## src/rtl/file2bus_pkg.sv

```systemverilog
// rtl/file2bus_pkg.sv - shared File2Bus datapath constants
package file2bus_pkg;

   // default buffer geometry between the file reader and the bus master
   localparam int F2B_DATA_WIDTH = 22;
   localparam int F2B_DEPTH      = 16;

   // read-side presentation modes of sync_fifo_pro
   localparam int FIFO_STD  = 0;
   localparam int FIFO_FWFT = 1;

   // next pointer value with an explicit wrap at depth-1, so any depth is fully usable
   function automatic int wrap_inc(input int ptr, input int depth);
      return (ptr == depth - 1) ? 0 : ptr + 1;
   endfunction

endpackage

```

## src/rtl/fifo_mem.sv

```systemverilog
// rtl/fifo_mem.sv - DEPTH x DATA_WIDTH register array, sync write, async read
module fifo_mem #(
   parameter int DATA_WIDTH = 22,
   parameter int DEPTH      = 16,
   localparam int AW        = $clog2(DEPTH)
) (
   input  logic                  clk,
   input  logic                  we,
   input  logic [AW-1:0]         waddr,
   input  logic [DATA_WIDTH-1:0] wdata,
   input  logic [AW-1:0]         raddr,
   output logic [DATA_WIDTH-1:0] rdata
);

   logic [DATA_WIDTH-1:0] mem [DEPTH];

   // storage is deliberately not reset; only occupancy state is cleared
   always_ff @(posedge clk) begin
      if (we) begin
         mem[waddr] <= wdata;
      end
   end

   assign rdata = mem[raddr];

endmodule

```

## src/rtl/sync_fifo_pro.sv

```systemverilog
// rtl/sync_fifo_pro.sv - single-clock FIFO with count, thresholds, sticky errors and FWFT option
module sync_fifo_pro
   import file2bus_pkg::*;
#(
   parameter int DATA_WIDTH = F2B_DATA_WIDTH,
   parameter int DEPTH      = F2B_DEPTH,
   parameter int FWFT       = FIFO_STD,
   parameter int AF_LEVEL   = DEPTH - 2,
   parameter int AE_LEVEL   = 2,
   localparam int AW        = $clog2(DEPTH),
   localparam int CW        = $clog2(DEPTH + 1)
) (
   input  logic                  clk,
   input  logic                  rst,
   input  logic                  wr_en,
   input  logic [DATA_WIDTH-1:0] data_in,
   input  logic                  rd_en,
   output logic [DATA_WIDTH-1:0] data_out,
   output logic                  rd_valid,
   output logic                  full,
   output logic                  empty,
   output logic                  almost_full,
   output logic                  almost_empty,
   output logic [CW-1:0]         count,
   output logic                  overflow,
   output logic                  underflow,
   input  logic                  err_clr
);

   logic [AW-1:0]         wr_ptr;
   logic [AW-1:0]         rd_ptr;
   logic [CW-1:0]         count_q;
   logic                  wr_acc;
   logic                  rd_acc;
   logic [DATA_WIDTH-1:0] head;

   // status is decoded from the registered count only; pointers never decide full/empty
   assign full         = (count_q == CW'(DEPTH));
   assign empty        = (count_q == '0);
   assign almost_full  = (count_q >= CW'(AF_LEVEL));
   assign almost_empty = (count_q <= CW'(AE_LEVEL));
   assign count        = count_q;

   // a full FIFO still drains and an empty FIFO still fills when both are requested
   assign wr_acc = wr_en & ~full;
   assign rd_acc = rd_en & ~empty;

   // pointers advance on accepted transfers and wrap by compare to support non-power-of-two depth
   always_ff @(posedge clk) begin
      if (rst) begin
         wr_ptr <= '0;
         rd_ptr <= '0;
      end else begin
         if (wr_acc) begin
            wr_ptr <= (wr_ptr == AW'(DEPTH - 1)) ? '0 : wr_ptr + AW'(1);
         end
         if (rd_acc) begin
            rd_ptr <= (rd_ptr == AW'(DEPTH - 1)) ? '0 : rd_ptr + AW'(1);
         end
      end
   end

   // occupancy: simultaneous accepted write and read cancel out
   always_ff @(posedge clk) begin
      if (rst) begin
         count_q <= '0;
      end else begin
         count_q <= count_q + CW'(wr_acc) - CW'(rd_acc);
      end
   end

   // sticky error flags; a fresh error in the same cycle as err_clr keeps the flag set
   always_ff @(posedge clk) begin
      if (rst) begin
         overflow  <= 1'b0;
         underflow <= 1'b0;
      end else begin
         if (wr_en & full) begin
            overflow <= 1'b1;
         end else if (err_clr) begin
            overflow <= 1'b0;
         end
         if (rd_en & empty) begin
            underflow <= 1'b1;
         end else if (err_clr) begin
            underflow <= 1'b0;
         end
      end
   end

   fifo_mem #(
      .DATA_WIDTH (DATA_WIDTH),
      .DEPTH      (DEPTH)
   ) u_mem (
      .clk   (clk),
      .we    (wr_acc),
      .waddr (wr_ptr),
      .wdata (data_in),
      .raddr (rd_ptr),
      .rdata (head)
   );

   if (FWFT == FIFO_FWFT) begin : g_fwft
      // head word is presented directly; forced to zero while empty so reset reads back 0
      always_comb begin
         data_out = '0;
         rd_valid = ~empty;
         if (!empty) begin
            data_out = head;
         end
      end
   end else begin : g_std
      logic [DATA_WIDTH-1:0] data_q;
      logic                  valid_q;

      // registered read: capture head on an accepted pop, otherwise hold the last word
      always_ff @(posedge clk) begin
         if (rst) begin
            data_q  <= '0;
            valid_q <= 1'b0;
         end else begin
            valid_q <= rd_acc;
            if (rd_acc) begin
               data_q <= head;
            end
         end
      end

      assign data_out = data_q;
      assign rd_valid = valid_q;
   end

endmodule

```

## config.mk

```make
export PLATFORM = ihp-sg13g2
export DESIGN_NAME = sync_fifo_pro
export DESIGN_NICKNAME = d
export VERILOG_FILES = /design/src/rtl/file2bus_pkg.sv /design/src/rtl/fifo_mem.sv /design/src/rtl/sync_fifo_pro.sv
export SDC_FILE = /design/constraint.sdc
export NUM_CORES = 1
export LEC_CHECK = 0
export BUFFER_PORTS_ARGS = -buffer_cell sg13g2_buf_2
export CAP_MARGIN = 0
export CORE_MARGIN = 20
export CORE_UTILIZATION = 50
export DETAILED_ROUTE_END_ITERATION = 6
export PLACE_DENSITY = 0.75
export SYNTH_ARGS = -nofsm -noshare
export SYNTH_HDL_FRONTEND = slang
export SYNTH_SLANG_ARGS = --single-unit
```

## constraint.sdc

```tcl
create_clock -name clk -period 1.6 [get_ports clk]
set_clock_uncertainty 0.15 [all_clocks]
set_input_delay 0.32 -clock clk [delete_from_list [all_inputs] [get_ports clk]]
set_output_delay 0.32 -clock clk [all_outputs]
set_load 0.005 [all_outputs]
```

## ihp-sg13g2_excerpts/config.mk

```make
# From ihp-sg13g2/config.mk (excerpt)
# A value set with ?= is a default, which the design's own settings replace.
export DONT_USE_CELLS += \
sg13g2_lgcp_1 \
sg13g2_sighold \
sg13g2_slgcp_1 \
sg13g2_dfrbp_2
export MIN_ROUTING_LAYER    ?= Metal2
export MAX_ROUTING_LAYER    ?= Metal5
```

## ihp-sg13g2_excerpts/tech.lef

```lef
# From ihp-sg13g2/lef/sg13g2_tech.lef (excerpt)
LAYER Metal2
  TYPE ROUTING ;
  DIRECTION VERTICAL ;
  PITCH 0.48 ;
  WIDTH 0.20 ;
END Metal2
LAYER Metal3
  TYPE ROUTING ;
  DIRECTION HORIZONTAL ;
  PITCH 0.42 ;
  WIDTH 0.20 ;
END Metal3
LAYER Metal4
  TYPE ROUTING ;
  DIRECTION VERTICAL ;
  PITCH 0.48 ;
  WIDTH 0.20 ;
END Metal4
LAYER Metal5
  TYPE ROUTING ;
  DIRECTION HORIZONTAL ;
  PITCH 0.42 ;
  WIDTH 0.20 ;
END Metal5
# From ihp-sg13g2/lef/sg13g2_stdcell.lef (excerpt)
SITE CoreSite
  CLASS CORE ;
  SIZE 0.48 BY 3.78 ;
END CoreSite
```

## ihp-sg13g2_excerpts/setRC.tcl

```tcl
# From ihp-sg13g2/setRC.tcl (excerpt)
# Resistance in kohm and capacitance in pF, per um of wire. Final timing uses extracted values instead.
set_layer_rc -layer Metal2 -resistance 2.53519E-03 -capacitance 1.69121E-04
set_layer_rc -layer Metal3 -resistance 1.54329E-03 -capacitance 1.82832E-04
set_layer_rc -layer Metal4 -resistance 6.31424E-04 -capacitance 1.66454E-04
set_layer_rc -layer Metal5 -resistance 6.84051E-04 -capacitance 8.57431E-05
set_wire_rc -signal -resistance 2.07259E-03 -capacitance 1.73072E-04
set_wire_rc -clock -resistance 2.48603E-03 -capacitance 1.44812E-04
```

## ihp-sg13g2_excerpts/cells.lib

```liberty
/* An excerpt, not the whole library; the values are those that the flow read. It holds, for a
   selection of cell families, the type with the most total area after synthesis of run 1. It also
   covers part of the worst setup path after layout of run 1. Delay tables are given for some arcs
   of that path. The other tables are samples, cut to their first index points. Other cells,
   attributes and tables are omitted. */
/* ihp-sg13g2/lib/sg13g2_stdcell_typ_1p20V_25C.lib */
library (sg13g2_stdcell_typ_1p20V_25C) {
  delay_model : table_lookup;
  capacitive_load_unit (1,pf);
  leakage_power_unit : "1pW";
  time_unit : "1ns";
  voltage_unit : "1V";
  nom_temperature : 25;
  nom_voltage : 1.2;
  operating_conditions (sg13g2_stdcell_typ_1p20V_25C) {
    process : 1;
    temperature : 25;
    voltage : 1.2;
  }
  power_lut_template (POWER_7x7ds1) {
    variable_1 : input_transition_time;
    variable_2 : total_output_net_capacitance;
  }
  lu_table_template (TIMING_DELAY_7x7ds1) {
    variable_1 : input_net_transition;
    variable_2 : total_output_net_capacitance;
  }
  power_lut_template (passive_POWER_7x1ds1) {
    variable_1 : input_transition_time;
  }
  cell (sg13g2_buf_2) {
    area : 9.072;
    pin (X) {
      direction : "output";
      function : "A";
      timing () {
        related_pin : "A";
        timing_sense : positive_unate;
        timing_type : combinational;
        cell_fall (TIMING_DELAY_7x7ds1) {
          index_1 ("0.0186, 0.0966, 0.174, 0.3294, 0.6408, 1.263, 2.5074");
          index_2 ("0.001, 0.0468, 0.078, 0.1296, 0.216, 0.36, 0.6");
          values ( \
            "0.0610477, 0.122568, 0.157706, 0.215185, 0.311077, 0.470558, 0.736255", \
            "0.0973287, 0.160149, 0.195372, 0.252816, 0.348678, 0.508213, 0.773823", \
            "0.121182, 0.185907, 0.221283, 0.278717, 0.374545, 0.533945, 0.799671", \
            "0.154834, 0.224317, 0.259635, 0.317004, 0.4127, 0.572011, 0.837483", \
            "0.200369, 0.278554, 0.314848, 0.371552, 0.466412, 0.625818, 0.890958", \
            "0.25536, 0.348347, 0.386094, 0.442896, 0.537948, 0.696205, 0.961124", \
            "0.323575, 0.436744, 0.478766, 0.539276, 0.635419, 0.794093, 1.05872" \
          );
        }
      }
    }
    pin (A) {
      direction : "input";
      capacitance : 0.00261926;
      rise_capacitance : 0.002663;
      fall_capacitance : 0.00257552;
    }
  }
  cell (sg13g2_buf_8) {
    area : 23.5872;
    cell_leakage_power : 692.69;
    pin (X) {
      direction : "output";
      function : "A";
    }
    pin (A) {
      direction : "input";
      capacitance : 0.00856578;
      rise_capacitance : 0.00870885;
      fall_capacitance : 0.00842272;
    }
  }
  cell (sg13g2_dfrbpq_1) {
    area : 48.9888;
    cell_leakage_power : 510.516;
    pin (Q) {
      direction : "output";
      function : "IQ";
    }
    pin (CLK) {
      direction : "input";
      capacitance : 0.00276968;
      rise_capacitance : 0.00296935;
      fall_capacitance : 0.00253673;
      internal_power () {
        rise_power (passive_POWER_7x1ds1) {
          index_1 ("0.0186, 0.0966");
          values ( \
            "0.0110468, 0.0106605" \
          );
        }
      }
    }
    pin (D) {
      direction : "input";
      capacitance : 0.00141962;
      rise_capacitance : 0.00140953;
      fall_capacitance : 0.00142972;
    }
    pin (RESET_B) {
      direction : "input";
      capacitance : 0.00508666;
      rise_capacitance : 0.00509659;
      fall_capacitance : 0.00507838;
    }
    ff (IQ,IQN) {
      clear : "RESET_B'";
      clocked_on : "CLK";
      next_state : "D";
    }
  }
  cell (sg13g2_mux2_1) {
    area : 18.144;
    cell_leakage_power : 246.339;
    pin (X) {
      direction : "output";
      function : "(!S*A0)+(S*A1)";
      internal_power () {
        related_pin : "S";
        rise_power (POWER_7x7ds1) {
          index_1 ("0.0186, 0.0966, 0.174");
          index_2 ("0.001, 0.0234");
          values ( \
            "0.00907677, 0.00945737", \
            "0.00898543, 0.00934673", \
            "0.00895423, 0.00924473" \
          );
        }
      }
    }
    pin (A0) {
      direction : "input";
      capacitance : 0.00278055;
      rise_capacitance : 0.00282301;
      fall_capacitance : 0.00273808;
    }
    pin (A1) {
      direction : "input";
      capacitance : 0.00288461;
      rise_capacitance : 0.0029269;
      fall_capacitance : 0.00284232;
    }
    pin (S) {
      direction : "input";
      capacitance : 0.00505031;
      rise_capacitance : 0.00509659;
      fall_capacitance : 0.00500403;
    }
  }
  cell (sg13g2_nor3_2) {
    area : 16.3296;
    pin (Y) {
      direction : "output";
      function : "!(A+B+C)";
      timing () {
        related_pin : "C";
        timing_sense : negative_unate;
        timing_type : combinational;
        cell_fall (TIMING_DELAY_7x7ds1) {
          index_1 ("0.0186, 0.0966, 0.174, 0.3294, 0.6408, 1.263, 2.5074");
          index_2 ("0.001, 0.0468, 0.078, 0.1296, 0.216, 0.36, 0.6");
          values ( \
            "0.0219158, 0.0750388, 0.109612, 0.166759, 0.262387, 0.421814, 0.687382", \
            "0.0433905, 0.121461, 0.158881, 0.217158, 0.312757, 0.472176, 0.737876", \
            "0.0543906, 0.156197, 0.200116, 0.263631, 0.361862, 0.52141, 0.786924", \
            "0.0677191, 0.208145, 0.264289, 0.341338, 0.451942, 0.617763, 0.884254", \
            "0.0840272, 0.283749, 0.360884, 0.462441, 0.600295, 0.792951, 1.07718", \
            "0.100625, 0.386853, 0.497984, 0.638178, 0.825801, 1.07197, 1.41163", \
            "0.110892, 0.514108, 0.677646, 0.884244, 1.14497, 1.48558, 1.93061" \
          );
        }
      }
    }
    pin (A) {
      direction : "input";
      capacitance : 0.00575969;
      rise_capacitance : 0.00569391;
      fall_capacitance : 0.00582547;
    }
    pin (B) {
      direction : "input";
      capacitance : 0.0057518;
      rise_capacitance : 0.00575015;
      fall_capacitance : 0.00575344;
    }
    pin (C) {
      direction : "input";
      capacitance : 0.00557185;
      rise_capacitance : 0.00574315;
      fall_capacitance : 0.00540054;
    }
  }
  cell (sg13g2_or4_1) {
    area : 14.5152;
    pin (X) {
      direction : "output";
      function : "(A+B+C+D)";
      timing () {
        related_pin : "A";
        timing_sense : positive_unate;
        timing_type : combinational;
        cell_fall (TIMING_DELAY_7x7ds1) {
          index_1 ("0.0186, 0.0966, 0.174, 0.3294, 0.6408, 1.263, 2.5074");
          index_2 ("0.001, 0.0234, 0.039, 0.0648, 0.108, 0.18, 0.3");
          values ( \
            "0.186325, 0.273292, 0.314355, 0.376627, 0.47518, 0.635858, 0.90263", \
            "0.21251, 0.299456, 0.341238, 0.403, 0.501472, 0.662333, 0.928837", \
            "0.231399, 0.318971, 0.360401, 0.422785, 0.520952, 0.681753, 0.948369", \
            "0.259576, 0.349301, 0.391453, 0.454151, 0.552887, 0.713769, 0.980452", \
            "0.297874, 0.392412, 0.436033, 0.500334, 0.599201, 0.760749, 1.0277", \
            "0.342544, 0.448359, 0.494647, 0.560988, 0.661532, 0.823234, 1.09098", \
            "0.390952, 0.517973, 0.570618, 0.642783, 0.748923, 0.912335, 1.18113" \
          );
        }
      }
    }
    pin (A) {
      direction : "input";
      capacitance : 0.00258785;
      rise_capacitance : 0.00260102;
      fall_capacitance : 0.00257468;
    }
    pin (B) {
      direction : "input";
      capacitance : 0.00249715;
      rise_capacitance : 0.00253225;
      fall_capacitance : 0.00246206;
    }
    pin (C) {
      direction : "input";
      capacitance : 0.00246439;
      rise_capacitance : 0.00251537;
      fall_capacitance : 0.00241342;
    }
    pin (D) {
      direction : "input";
      capacitance : 0.00238229;
      rise_capacitance : 0.00248657;
      fall_capacitance : 0.00227801;
    }
  }
}
```

* Word-level counts from Yosys, hierarchy flattened
Memories as Yosys holds them, arrays and structs flattened. A register that Yosys moved wholly into a read port is not among the register bits.
Index checks and enable logic that the tools add are counted.
** Storage, ports and cells
- Output and inout bits :: 34
- Bits in writable memories :: 352
- Register bits :: 16
- Bits of input ports :: 27
- Memories kept :: 1
** Memories
- u_mem.mem :: words 16, width 22, rd ports 1, clocked after memory_dff 1, wr ports 1, RTL line fifo_mem.sv:15 : logic [DATA_WIDTH-1:0] mem [DEPTH];
** Cells by class
- Add/sub/neg operators :: 4
- Bitwise gates (word level) :: 6
- Equal/unequal tests :: 3
- Magnitude comparators :: 2
- Multiplexer cells :: 7
- Reductions and logical operators :: 3
** Operator list (count)
- 4-bit by 1-bit adder with 4-bit output, second input constant :: 2
- 4-bit equality test, second input constant :: 2
- 4-bit two-way mux :: 2
- 5-bit by 1-bit adder with 5-bit output :: 1
- 5-bit equality test, second input constant :: 1
- 5-bit by 4-bit >= comparator with 1-bit output, second input constant :: 1
- 5-bit by 2-bit <= comparator with 1-bit output, second input constant :: 1
- 5-bit logical NOT :: 1
- 1-bit two-way mux :: 5
- 5-bit by 1-bit subtractor with 5-bit output :: 1
- 1-bit AND :: 4
- 2-bit nonzero test :: 2
- 1-bit NOT :: 2

* Depth between registers and ports, before layout
Gate-level depths: netlist of run 1.
- Depth in word-level cells :: 5
- Depth in mapped cells :: 10
- Depth with buffers taken out :: 5

* Cells and area by module
Synthesis of run 1 repeated with hierarchy kept, for this count alone.
** Second synthesis, totals
- Cells, all modules :: 1202
- Area, all modules :: 33080.2 um^2
** Modules (own cells, without submodules)
- fifo_mem :: instances 1, seq. area each 17244.1 um^2, area an instance 29319.0 um^2, cells an instance 997
- sync_fifo_pro :: instances 1, seq. area each 1861.6 um^2, area an instance 3761.2 um^2, cells an instance 205

* Worst setup path after synthesis of run 1
OpenSTA, ideal clock, no wires.
- Kind :: flip-flop to flip-flop
- Start :: register count_q[2] (netlist: count[2])
- End :: memory u_mem.mem[14][10]
- Data arrival time :: 1.249 ns
- Library setup time :: 0.122 ns
- Setup slack :: 0.079 ns
- Period minus slack after synthesis :: 1.521 ns
- Stages on the path, launching flop included :: 11
- Path buffers :: 5
- Required time :: 1.328 ns
- Cells stage by stage :: dfrbpq_1 -> buf_16 -> or4_1 -> buf_8 -> o21ai_1 -> buf_4 -> nor3_2 -> nor2b_2 -> buf_8 -> buf_16 -> mux2_1
** Between the ends
- Cells in the longest elaborated chain, start to end :: 5
** Ends and longest elaborated chain
- start: declaration :: RTL line sync_fifo_pro.sv:32 : logic [CW-1:0] count_q;
- start signal: assignment :: RTL line sync_fifo_pro.sv:68 : count_q <= count_q + CW'(wr_acc) - CW'(rd_acc);
- 5-bit equality test :: RTL line sync_fifo_pro.sv:38 : assign full = (count_q == CW'(DEPTH));
- 1-bit NOT :: RTL line sync_fifo_pro.sv:45 : assign wr_acc = wr_en & ~full;
- 1-bit AND :: RTL line sync_fifo_pro.sv:45
- 1-bit two-way mux :: RTL line fifo_mem.sv:19 : if (we) begin
- 1-bit two-way mux (not written as such) :: RTL line fifo_mem.sv:20 : mem[waddr] <= wdata;
- end: declaration :: RTL line fifo_mem.sv:15
No other way between the ends.

* Final worst setup path of run 1
- Start :: register count_q[2] (netlist: count[2])
- End :: memory u_mem.mem[8][16]
The elaborated chain is that of the path after synthesis.

* Use of the excerpt's cells after synthesis of run 1
** Cells by type
- dfrbpq_1 :: count 390, area 19105.6 um^2
- mux2_1 :: count 351, area 6368.5 um^2
- buf_8 :: count 28, area 660.4 um^2
- buf_2 :: count 19, area 172.4 um^2
- nor3_2 :: count 3, area 49.0 um^2
- or4_1 :: count 1, area 14.5 um^2
- types not in the excerpt (31) :: count 352, area 6803.9 um^2
- all cells :: count 1144, area 33174.4 um^2

* Slew, load and delay along the final worst setup path of run 1
Extracted parasitics: loads include the wires, and delays are computed at the effective capacitance, not at the whole load.
** Launch
- Kind :: flip-flop to flip-flop
- Launch clock arrival :: 0.3337 ns
** Arc by arc
- dfrbpq_1 :: arc CLK->Q, edge in and out rise->fall, wire delay to the input 0.0000 ns, slew at the input 0.0271 ns, fanout 2, load 0.0082 pF, cell delay 0.1761 ns
- or4_1 :: arc A->X, edge in and out fall->fall, wire delay to the input 0.0001 ns, slew at the input 0.0342 ns, fanout 2, load 0.0091 pF, cell delay 0.2228 ns
- o21ai_1 :: arc A1->Y, edge in and out fall->rise, wire delay to the input 0.0001 ns, slew at the input 0.0596 ns, fanout 2, load 0.0126 pF, cell delay 0.1640 ns
- buf_4 :: arc A->X, edge in and out rise->rise, wire delay to the input 0.0002 ns, slew at the input 0.1562 ns, fanout 4, load 0.0255 pF, cell delay 0.1560 ns
- nor3_2 :: arc C->Y, edge in and out rise->fall, wire delay to the input 0.0004 ns, slew at the input 0.0465 ns, fanout 2, load 0.0106 pF, cell delay 0.0426 ns
- buf_2 :: arc A->X, edge in and out fall->fall, wire delay to the input 0.0002 ns, slew at the input 0.0573 ns, fanout 3, load 0.0215 pF, cell delay 0.1066 ns
- nand2_2 :: arc B->Y, edge in and out fall->rise, wire delay to the input 0.0003 ns, slew at the input 0.0454 ns, fanout 6, load 0.0568 pF, cell delay 0.1187 ns
- buf_2 :: arc A->X, edge in and out rise->rise, wire delay to the input 0.0002 ns, slew at the input 0.1272 ns, fanout 3, load 0.0237 pF, cell delay 0.1385 ns
- mux2_1 :: arc S->X, edge in and out rise->fall, wire delay to the input 0.0001 ns, slew at the input 0.0605 ns, fanout 1, load 0.0053 pF, cell delay 0.1692 ns
** At the end point
- Data arrival time :: 1.6297 ns
- Required time :: 1.6629 ns
- Setup slack :: 0.0332 ns

==> impl_metrics.env, run 1 <==
export IMPL_hp_class="input pin to flip-flop"
export IMPL_postRouteAntennaNets=0
export IMPL_min_period_ns=1.57
export IMPL_drv_fanout=0
export IMPL_setup_tns_ns=0
export IMPL_start_util_pct=50.9
export IMPL_die_w_um=298
export IMPL_syn_area_per_cell_um2=29.0
export IMPL_critPathLaunch="count[2]"
export IMPL_worst_slew_pin_slew_ns=0.307
export IMPL_timing_final_crit_share_pct=97.9
export IMPL_regArea_um2=19100
export IMPL_ctsHoldBuffers=0
export IMPL_crit_type="flip-flop to flip-flop"
export IMPL_grt_setup_unrepaired="yes"
export IMPL_timing_rr_end="u_mem.mem[8][16]"
export IMPL_via_count=10300
export IMPL_cap_viol_max_count=0
export IMPL_drt_first_iter_violations=366
export IMPL_clk_latency_ns=0.34
export IMPL_placementRows=67
export IMPL_min_delay_start="rd_en"
export IMPL_n_antenna_cell=0
export IMPL_routedWlPerCell_um=33.3
export IMPL_yosys_area_top_type="dfrbpq_1"
export IMPL_worst_path_max_fanout=6
export IMPL_avgViaCountPerCell=5.91
export IMPL_netlist_instances=1144
export IMPL_gp_congestion=0.482
export IMPL_hold_worst_slack_ns=0.0599
export IMPL_leakage_nw=1890
export IMPL_r2r_slack_ns=0.03
export IMPL_fp_dieH_um=298
export IMPL_antenna_found_initial=0
export IMPL_synthFlopType="dfrbpq_1"
export IMPL_setup_viol=0
export IMPL_dpl_instance_area_um2=36700
export IMPL_fin_area_um2=40000
export IMPL_first_pass_iters=4
export IMPL_rr_startpoint="count[2]"
export IMPL_cts_tree="built"
export IMPL_crit_required_ns=1.66
export IMPL_coreArea_um2=65200
export IMPL_relSlewSlack_pct=87.8
export IMPL_r2r_cells=8
export IMPL_synth_cell_type_count=37
export IMPL_final_cells=1741
export IMPL_area_delta_synth_final_pct=20.7
export IMPL_post_place_ws_ns=-0.0319
export IMPL_arrival_ns=1.63
export IMPL_cts_sink_count=390
export IMPL_yosys_top_cells_area="dfrbpq_1, mux2_1, mux4_1"
export IMPL_report_final_hold_viol_count=0
export IMPL_nFillCells=2924
export IMPL_ys_ff_latch=390
export IMPL_hold_end="underflow"
export IMPL_drive_gt1_share_pct=15.2
export IMPL_yosysWarnings=1
export IMPL_grt_overflow_total=0
export IMPL_grt_pass1_vias=11400
export IMPL_multiInputGateArea_um2=12100
export IMPL_htree_levels=3
export IMPL_clockRootBuffer="buf_8"
export IMPL_seq_area_frac_synth_pct=57.6
export IMPL_grt_max_degree=9
export IMPL_drv_slew=0
export IMPL_layout_nets=1762
export IMPL_powerDensity_nw_per_um2=634
export IMPL_placedCellCount=1659
export IMPL_cts_buffers=58
export IMPL_dp_hpwl_um=42800
export IMPL_grt_pass1_wl_um=87400
export IMPL_postRouteWirelength_um=57900
export IMPL_hold_path_depth=3
export IMPL_endpoint_kind="flip-flop"
export IMPL_cts_buffer_depth=3
export IMPL_n_tap_cell=0
export IMPL_ios=61
export IMPL_path_clk_slew_ns=0.03
export IMPL_die_area_um2=88600
export IMPL_start_kind="flip-flop"
export IMPL_status="complete, no violations"
export IMPL_fmax_mhz=638
export IMPL_ir_worst_vdd_mv=9.38
export IMPL_portBuffers=60
export IMPL_netlist_area_um2=33200
export IMPL_grt_util_all_layers_pct=8.47
export IMPL_setup_ws_ns=0.0332
export IMPL_synth_top_cell_area_share_pct=57.6
export IMPL_drc=0
==> placed cells by master (no fill, tap or decap), drive strengths merged, types with 4 or more instances in the layout <==
cell | Yosys | layout
nor2 | 23 | 23
dfrbpq | 390 | 390
mux2 | 354 | 354
mux4 | 110 | 110
tiehi | 1 | 390
nor2b | 4 | 4
o21ai | 5 | 5
a21oi | 26 | 26
inv | 6 | 7
buf | 109 | 336
xor2 | 6 | 6
nand2 | 57 | 57
nand3 | 5 | 5
nor4 | 5 | 5
xnor2 | 5 | 5
==> cell type report <==
cell class / instances / area share (%)
inverter: 6 / 0.0861
multi-input combinational: 618 / 30.2
clock buffer: 65 / 6.88
sequential: 390 / 47.7
tie: 390 / 7.07
timing repair buffer: 271 / 8.05
clock inverter: 1 / 0.0181
==> worst max-delay path: stages (launching register included) <==
cell and delay (ns):
dfrbpq_1 0.18, or4_1 0.22, o21ai_1 0.16, buf_4 0.16
nor3_2 0.04, buf_2 0.11, nand2_2 0.12, buf_2 0.14
mux2_1 0.17
==> cells in the mapped netlist, drive strengths merged (2+ instances only) <==
library cell	n
nand2	57
nand3	5
xor2	6
nand4	3
nor4	5
dfrbpq	390
nor3	3
mux2	354
a21oi	26
xnor2	5
nor2	23
and4	3
nor2b	4
mux4	110
dlygate4sd2	20
inv	6
a22oi	3
and2	2
o21ai	5
buf	109
==> what timing repair did <==
item                       4_1_cts  5_1_grt
pin swaps                        0        8
setup buffers                    0       17
setup endpoints to repair       43      232
gates resized for setup         11       45
==> sequential cells by signal (all words and copies together) (netlist names) <==
signal     flops
data_out      22
underflow      1
overflow       1
rd_ptr         4
u_mem.mem    352
wr_ptr         4
count          5
rd_valid       1
==> routing by layer <==
metal   routed length, µm  vias up  GRT usage [%]
Metal4                287        0              0
Metal1                  -     5421              -
Metal3              25800       70           13.7
Metal2              31800     4792           20.9
Metal5                  0        -              0
==> where the power goes <==
part	total (W)	switching (W)	internal [W]
sequential	0.0149	0.000365	0.0146
clock	0.00832	0.00286	0.00546
combinational	0.00213	0.000812	0.00132
==> worst max path at each step <==
stage | end | slack, ns
2_1_floorplan | u_mem.mem[14][10] | 0.08
5_1_grt | u_mem.mem[8][9] | -0.07
3_3_place_gp | u_mem.mem[8][10] | -0.04
6_report | u_mem.mem[8][16] | 0.03
3_5_place_dp | u_mem.mem[12][14] | -0.03
4_1_cts | u_mem.mem[10][9] | -0.007
==> cells by family after synthesis <==
family,after synthesis,synth area share [%]
XOR/XNOR,11,0.481
other,1,0.0219
AND/OR/NAND/NOR,108,2.90
AO/OA/AOI/OAI,35,1.01
flip-flops,390,57.6
buffers and inverters,135,5.99
multiplexers,464,32.0
==> stage by stage <==
stage | util (%) | total power (W)
2_1_floorplan | - | 0.0166
3_5_place_dp | 56.4 | 0.0171
6_report | 61.4 | 0.0254
3_3_place_gp | 56.4 | 0.0171
5_1_grt | 61.4 | 0.0260
4_1_cts | 60.7 | 0.0254
Power figures use the tool's default switching activity.
==> run 2, diff against run 1 <==
--- a/config.mk
+++ b/config.mk
@@ -13,2 +13,4 @@
 export PLACE_DENSITY = 0.75
+export REMOVE_ABC_BUFFERS = 1
+export SETUP_SLACK_MARGIN = 0.05
 export SYNTH_ARGS = -nofsm -noshare
--- a/constraint.sdc
+++ b/constraint.sdc
@@ -4,2 +4,2 @@
 set_output_delay 0.32 -clock clk [all_outputs]
-set_load 0.005 [all_outputs]
+set_load 0.01 [all_outputs]
==> run 2 against run 1 <==
Die area did not move. Via count barely moved. Combinational power is essentially flat. Power is essentially flat.
==> impl_metrics.env, run 2 (synthesis gave the netlist of run 1 again) <==
export IMPL_status="complete, no violations"
export IMPL_powerDensity_nw_per_um2=632
export IMPL_routedWlPerCell_um=32.8
export IMPL_cts_tree="built"
export IMPL_rr_startpoint="count[2]"
export IMPL_drive_gt1_share_pct=15.3
export IMPL_start_kind="flip-flop"
export IMPL_multiInputGateArea_um2=12100
export IMPL_postRouteWirelength_um=57000
export IMPL_clk_latency_ns=0.34
export IMPL_min_delay_start="data_in[10]"
export IMPL_via_count=10300
export IMPL_die_area_um2=88600
export IMPL_grt_setup_unrepaired="yes"
export IMPL_coreArea_um2=65200
export IMPL_grt_pass1_vias=11600
export IMPL_layout_common_cells="tiehi, dfrbpq_1, mux2_1"
export IMPL_drc=0
export IMPL_report_final_hold_viol_count=0
export IMPL_regArea_um2=19100
export IMPL_relSlewSlack_pct=89.1
export IMPL_grt_pass1_wl_um=86500
export IMPL_dpl_instance_area_um2=36700
export IMPL_min_period_ns=1.55
export IMPL_crit_required_ns=1.66
export IMPL_worst_slew_pin_slew_ns=0.272
export IMPL_r2r_slack_ns=0.05
export IMPL_avgViaCountPerCell=5.92
export IMPL_ir_worst_vdd_mv=15.9
export IMPL_drv_slew=0
export IMPL_timing_final_crit_share_pct=97.1
export IMPL_portBuffers=60
export IMPL_die_w_um=298
export IMPL_cts_buffers=58
export IMPL_largest_reg_flops=352
export IMPL_layout_nets=1758
export IMPL_first_pass_iters=4
export IMPL_grt_overflow_total=0
export IMPL_n_antenna_cell=0
export IMPL_fin_area_um2=40200
export IMPL_worst_path_max_fanout=5
export IMPL_path_clk_slew_ns=0.03
export IMPL_placementRows=67
export IMPL_clockRootBuffer="buf_8"
export IMPL_hold_end="u_mem.mem[7][10]"
export IMPL_hold_worst_slack_ns=0.0417
export IMPL_crit_type="flip-flop to flip-flop"
export IMPL_endpoint_kind="flip-flop"
export IMPL_nFillCells=2911
export IMPL_grt_util_all_layers_pct=8.36
export IMPL_hp_class="input pin to flip-flop"
export IMPL_fmax_mhz=644
export IMPL_timing_rr_end="u_mem.mem[6][3]"
export IMPL_antenna_found_initial=0
export IMPL_dp_hpwl_um=41700
export IMPL_grt_max_degree=9
export IMPL_ios=61
export IMPL_drv_fanout=0
export IMPL_fp_dieH_um=298
export IMPL_htree_levels=3
export IMPL_ctsHoldBuffers=0
export IMPL_hold_path_depth=2
export IMPL_final_common_cell="tiehi"
export IMPL_setup_viol=0
export IMPL_cts_buffer_depth=3
export IMPL_gp_congestion=0.487
export IMPL_arrival_ns=1.61
export IMPL_cap_viol_max_count=0
export IMPL_post_place_ws_ns=-0.109
export IMPL_largest_register="u_mem.mem"
export IMPL_setup_ws_ns=0.0468
export IMPL_leakage_nw=1890
export IMPL_r2r_cells=9
export IMPL_n_tap_cell=0
export IMPL_cts_sink_count=390
export IMPL_drt_first_iter_violations=374
export IMPL_start_util_pct=50.9
export IMPL_postRouteAntennaNets=0
export IMPL_area_delta_synth_final_pct=21.1
==> run 2: cell count changes in the layout (fill, tap and decap cells not counted), moves of 2 or more <==
cell / delta
buf_16: +3
buf_2: -14
buf_8: -2
buf_4: +13
buf_1: -4
==> run 2: routing by layer <==
metal	track usage (%)	wire length, µm	part of all wire [%]
Metal5	0	6	0.011
Metal3	14.3	26500	46
Metal4	0.0434	998	1.8
Metal2	19.6	29500	52
==> run 2: worst max-delay path, stage by stage (launching register included) <==
cell	delay, ns
dfrbpq_2	0.19
or4_1	0.25
o21ai_1	0.11
buf_4	0.14
nor3_2	0.07
nand3_1	0.06
buf_2	0.12
buf_8	0.10
buf_1	0.08
mux2_1	0.15
==> run 2: through the flow <==
stage / power, W / instances / utilization (%) / TNS (ns)
after floorplan: 0.0165 / 1404 / - / -117.44
after global placement: 0.0171 / 1650 / 56.3 / -5.97
after detailed placement: 0.0171 / 1650 / 56.3 / -8.14
after CTS: 0.0254 / 1719 / 60.8 / 0
after global routing: 0.0260 / 1737 / 61.6 / -0.0456
final: 0.0254 / 1737 / 61.6 / 0
==> run 2: final cells by class <==
| type | instances | area share (%) |
|---|---|---|
| timing repair buffer | 267 | 8.32 |
| sequential | 390 | 47.6 |
| clock inverter | 1 | 0.0181 |
| inverter | 6 | 0.0858 |
| clock buffer | 65 | 6.85 |
| multi-input combinational | 618 | 30.1 |
| tie | 390 | 7.05 |
==> run 2: power by group <==
group | switching, W | internal (W)
logic | 0.000817 | 0.00132
clock network | 0.00285 | 0.00546
registers | 0.000363 | 0.0146
==> run 2: worst max path at each step <==
stage / to / start / cells past startpoint
finish: u_mem.mem[6][3] / count[2] / 9
global route: u_mem.mem[7][17] / count[1] / 8
CTS: u_mem.mem[10][18] / count[2] / 8
detailed placement: u_mem.mem[14][9] / wr_en / 7
global placement: u_mem.mem[14][19] / wr_en / 7
floorplan: data_out[0] / rd_ptr[1] / 4
==> run 2: repair_timing <==
item / CTS / global route
setup endpoints to repair: 233 / 292
pin swaps: 5 / 8
setup buffers: 4 / 18
endpoints found under the hold margin: 0 / 0
gates resized for setup: 33 / 47
==> run 3, diff against run 2 <==
Settings changed: MAX_ROUTING_LAYER from default to Metal4, PLACE_DENSITY 0.75 to 0.71, SLEW_MARGIN from default to 20.
==> run 3 against run 2 <==
Setup slack better by 0.027 ns. Register-to-register slack better by 0.03 ns. Sequential share of layout area up 0.089 points. Critical path depth unchanged. Critical endpoint is now u_mem.mem[12][6]. Largest power group unchanged. Highest routed layer is now Metal4.
==> impl_metrics.env, run 3 (synthesis gave the netlist of run 1 again) <==
export IMPL_status="complete, no violations"
export IMPL_wl_metal2_um=29600
export IMPL_top_layer="Metal4"
export IMPL_relSlewSlack_pct=88.0
export IMPL_powerDensity_nw_per_um2=632
export IMPL_nFillCells=2967
export IMPL_clk_latency_ns=0.35
export IMPL_cp_slowest_cell="or4_1"
export IMPL_crit_type="flip-flop to flip-flop"
export IMPL_start_kind="flip-flop"
export IMPL_ir_worst_vdd_mv=12.0
export IMPL_layout_common_cells="tiehi, dfrbpq_1, mux2_1"
export IMPL_report_final_hold_viol_count=0
export IMPL_final_common_cell="tiehi"
export IMPL_placedCellCount=1644
export IMPL_ios=61
export IMPL_start_util_pct=50.9
export IMPL_grt_max_degree=9
export IMPL_worst_slew_pin_slew_ns=0.301
export IMPL_cts_buffer_depth=3
export IMPL_drt_first_iter_violations=402
export IMPL_r2r_slack_ns=0.07
export IMPL_endpoint_kind="flip-flop"
export IMPL_routedWlPerCell_um=32.8
export IMPL_grt_pass1_vias=11400
export IMPL_p_int_w=0.0213
export IMPL_grt_pass1_wl_um=85600
export IMPL_regArea_um2=19100
export IMPL_die_w_um=298
export IMPL_htree_levels=3
export IMPL_timing_rr_end="u_mem.mem[12][6]"
export IMPL_p_sw_w=0.00401
export IMPL_post_route_util_pct=61.5
export IMPL_clockRootBuffer="buf_8"
export IMPL_multiInputGateArea_um2=12100
export IMPL_fmax_mhz=655
export IMPL_first_pass_iters=4
export IMPL_path_clk_slew_ns=0.03
export IMPL_setup_tns_ns=0
export IMPL_n_antenna_cell=0
export IMPL_drv_slew=0
export IMPL_rr_startpoint="count[0]"
export IMPL_portBuffers=60
export IMPL_clockPowerShare_pct=32.7
export IMPL_cap_viol_max_count=0
export IMPL_ctsHoldBuffers=0
export IMPL_n_tap_cell=0
export IMPL_postRouteAntennaNets=0
export IMPL_crit_required_ns=1.66
export IMPL_timing_final_crit_share_pct=95.4
export IMPL_coreArea_um2=65200
export IMPL_largest_register="u_mem.mem"
export IMPL_cts_buffers=58
export IMPL_die_area_um2=88600
export IMPL_hp_class="input pin to flip-flop"
export IMPL_cp_common_cell="buf_4"
export IMPL_dp_hpwl_um=41500
export IMPL_critPathLaunch="count[0]"
export IMPL_drc=0
export IMPL_largest_reg_flops=352
export IMPL_post_place_ws_ns=0.00337
export IMPL_via_count=10100
export IMPL_leakage_nw=1880
export IMPL_worst_path_max_fanout=4
export IMPL_drv_fanout=0
export IMPL_setup_viol=0
export IMPL_area_delta_synth_final_pct=20.8
export IMPL_layout_nets=1753
export IMPL_setup_ws_ns=0.0739
export IMPL_arrival_ns=1.59
export IMPL_grt_setup_unrepaired="yes"
export IMPL_postRouteWirelength_um=56800
export IMPL_final_cells=1732
export IMPL_drive_gt1_share_pct=15.1
export IMPL_p_seq_share_pct=58.9
export IMPL_antenna_found_initial=0
export IMPL_placementRows=67
export IMPL_r2r_cells=9
export IMPL_cts_sink_count=390
export IMPL_dr_wl_metal4_um=401
export IMPL_cpPeakStageDelay_ns=0.22
export IMPL_grt_overflow_total=0
export IMPL_pwr_share_comb_pct=8.4
export IMPL_fp_dieH_um=298
export IMPL_sw_frac_of_total_pct=15.8
export IMPL_avgViaCountPerCell=5.84
export IMPL_metal3_length_um=26800
export IMPL_gp_congestion=0.592
export IMPL_path_cells="or4_1 > o21ai_1 > buf_8 > nor3_2 > buf_1 > nand2_2 > buf_4 > buf_4 > mux2_1"
export IMPL_grt_util_all_layers_pct=11.5
export IMPL_cts_tree="built"
export IMPL_min_period_ns=1.53
export IMPL_endpoint="u_mem.mem[12][6]"
-- run 3: cell types whose count changed in the layout (fill, tap and decap cells not counted), sizes merged --
cell and delta:
buf -5
-- run 3: stage by stage --
| step | area (µm²) | power, W | hold WS [ns] |
|---|---|---|---|
| 2_1_floorplan | 34000 | 0.0165 | 0.146 |
| 3_3_place_gp | 36700 | 0.0171 | 0.138 |
| 3_5_place_dp | 36700 | 0.0171 | 0.143 |
| 4_1_cts | 39600 | 0.0254 | 0.0121 |
| 5_1_grt | 40100 | 0.0260 | 0.00124 |
| 6_report | 40100 | 0.0254 | 0.0470 |
-- run 3: layout make-up --
| type | count | area share (%) |
|---|---|---|
| sequential | 390 | 47.7 |
| multi-input combinational | 618 | 30.2 |
| timing repair buffer | 262 | 8.14 |
| tie | 390 | 7.06 |
| clock buffer | 65 | 6.87 |
| inverter | 6 | 0.0860 |
| clock inverter | 1 | 0.0181 |
-- run 3: how the worst min path moves through the flow --
| stage | start | to | slack [ns] | depth (start not counted) |
|---|---|---|---|---|
| 2_1_floorplan | data_out[0] | data_out[0] | 0.15 | 2 |
| 6_report | data_in[4] | u_mem.mem[8][4] | 0.05 | 2 |
| 5_1_grt | data_in[5] | u_mem.mem[0][5] | 0.001 | 2 |
| 4_1_cts | data_in[5] | u_mem.mem[0][5] | 0.01 | 2 |
| 3_3_place_gp | data_out[3] | data_out[3] | 0.14 | 2 |
| 3_5_place_dp | data_out[0] | data_out[0] | 0.14 | 2 |
-- run 3: timing repair --
item,in CTS,in global routing
resized for setup,19,43
endpoints found under the setup margin,133,231
cloned,0,0
pin swaps,2,7
setup buffers,5,17
-- run 3: metal layers --
| layer | global-route usage [%] | up-vias |
|---|---|---|
| Metal3 | 14.5 | 50 |
| Metal2 | 19.2 | 4663 |
| Metal4 | 0 | 0 |
| Metal1 | - | 5402 |
| Metal5 | - | - |
-- run 3: power groups by stage --
stage | clock, W | sequential [W] | combinational (W)
floorplan | 0 | 0.0150 | 0.00154
global placement | 0 | 0.0150 | 0.00203
detailed placement | 0 | 0.0151 | 0.00206
CTS | 0.00837 | 0.0150 | 0.00210
global route | 0.00870 | 0.0150 | 0.00229
finish | 0.00829 | 0.0149 | 0.00212
-- run 3: critical path, delay by kind of cell (launching register included) --
family                 cells  cell delay, ns
muxes                      1            0.16
AOI/OAI and AO/OA          1            0.16
DFF                        1            0.17
and+or+nand+nor            3            0.33
buffers and inverters      4            0.43
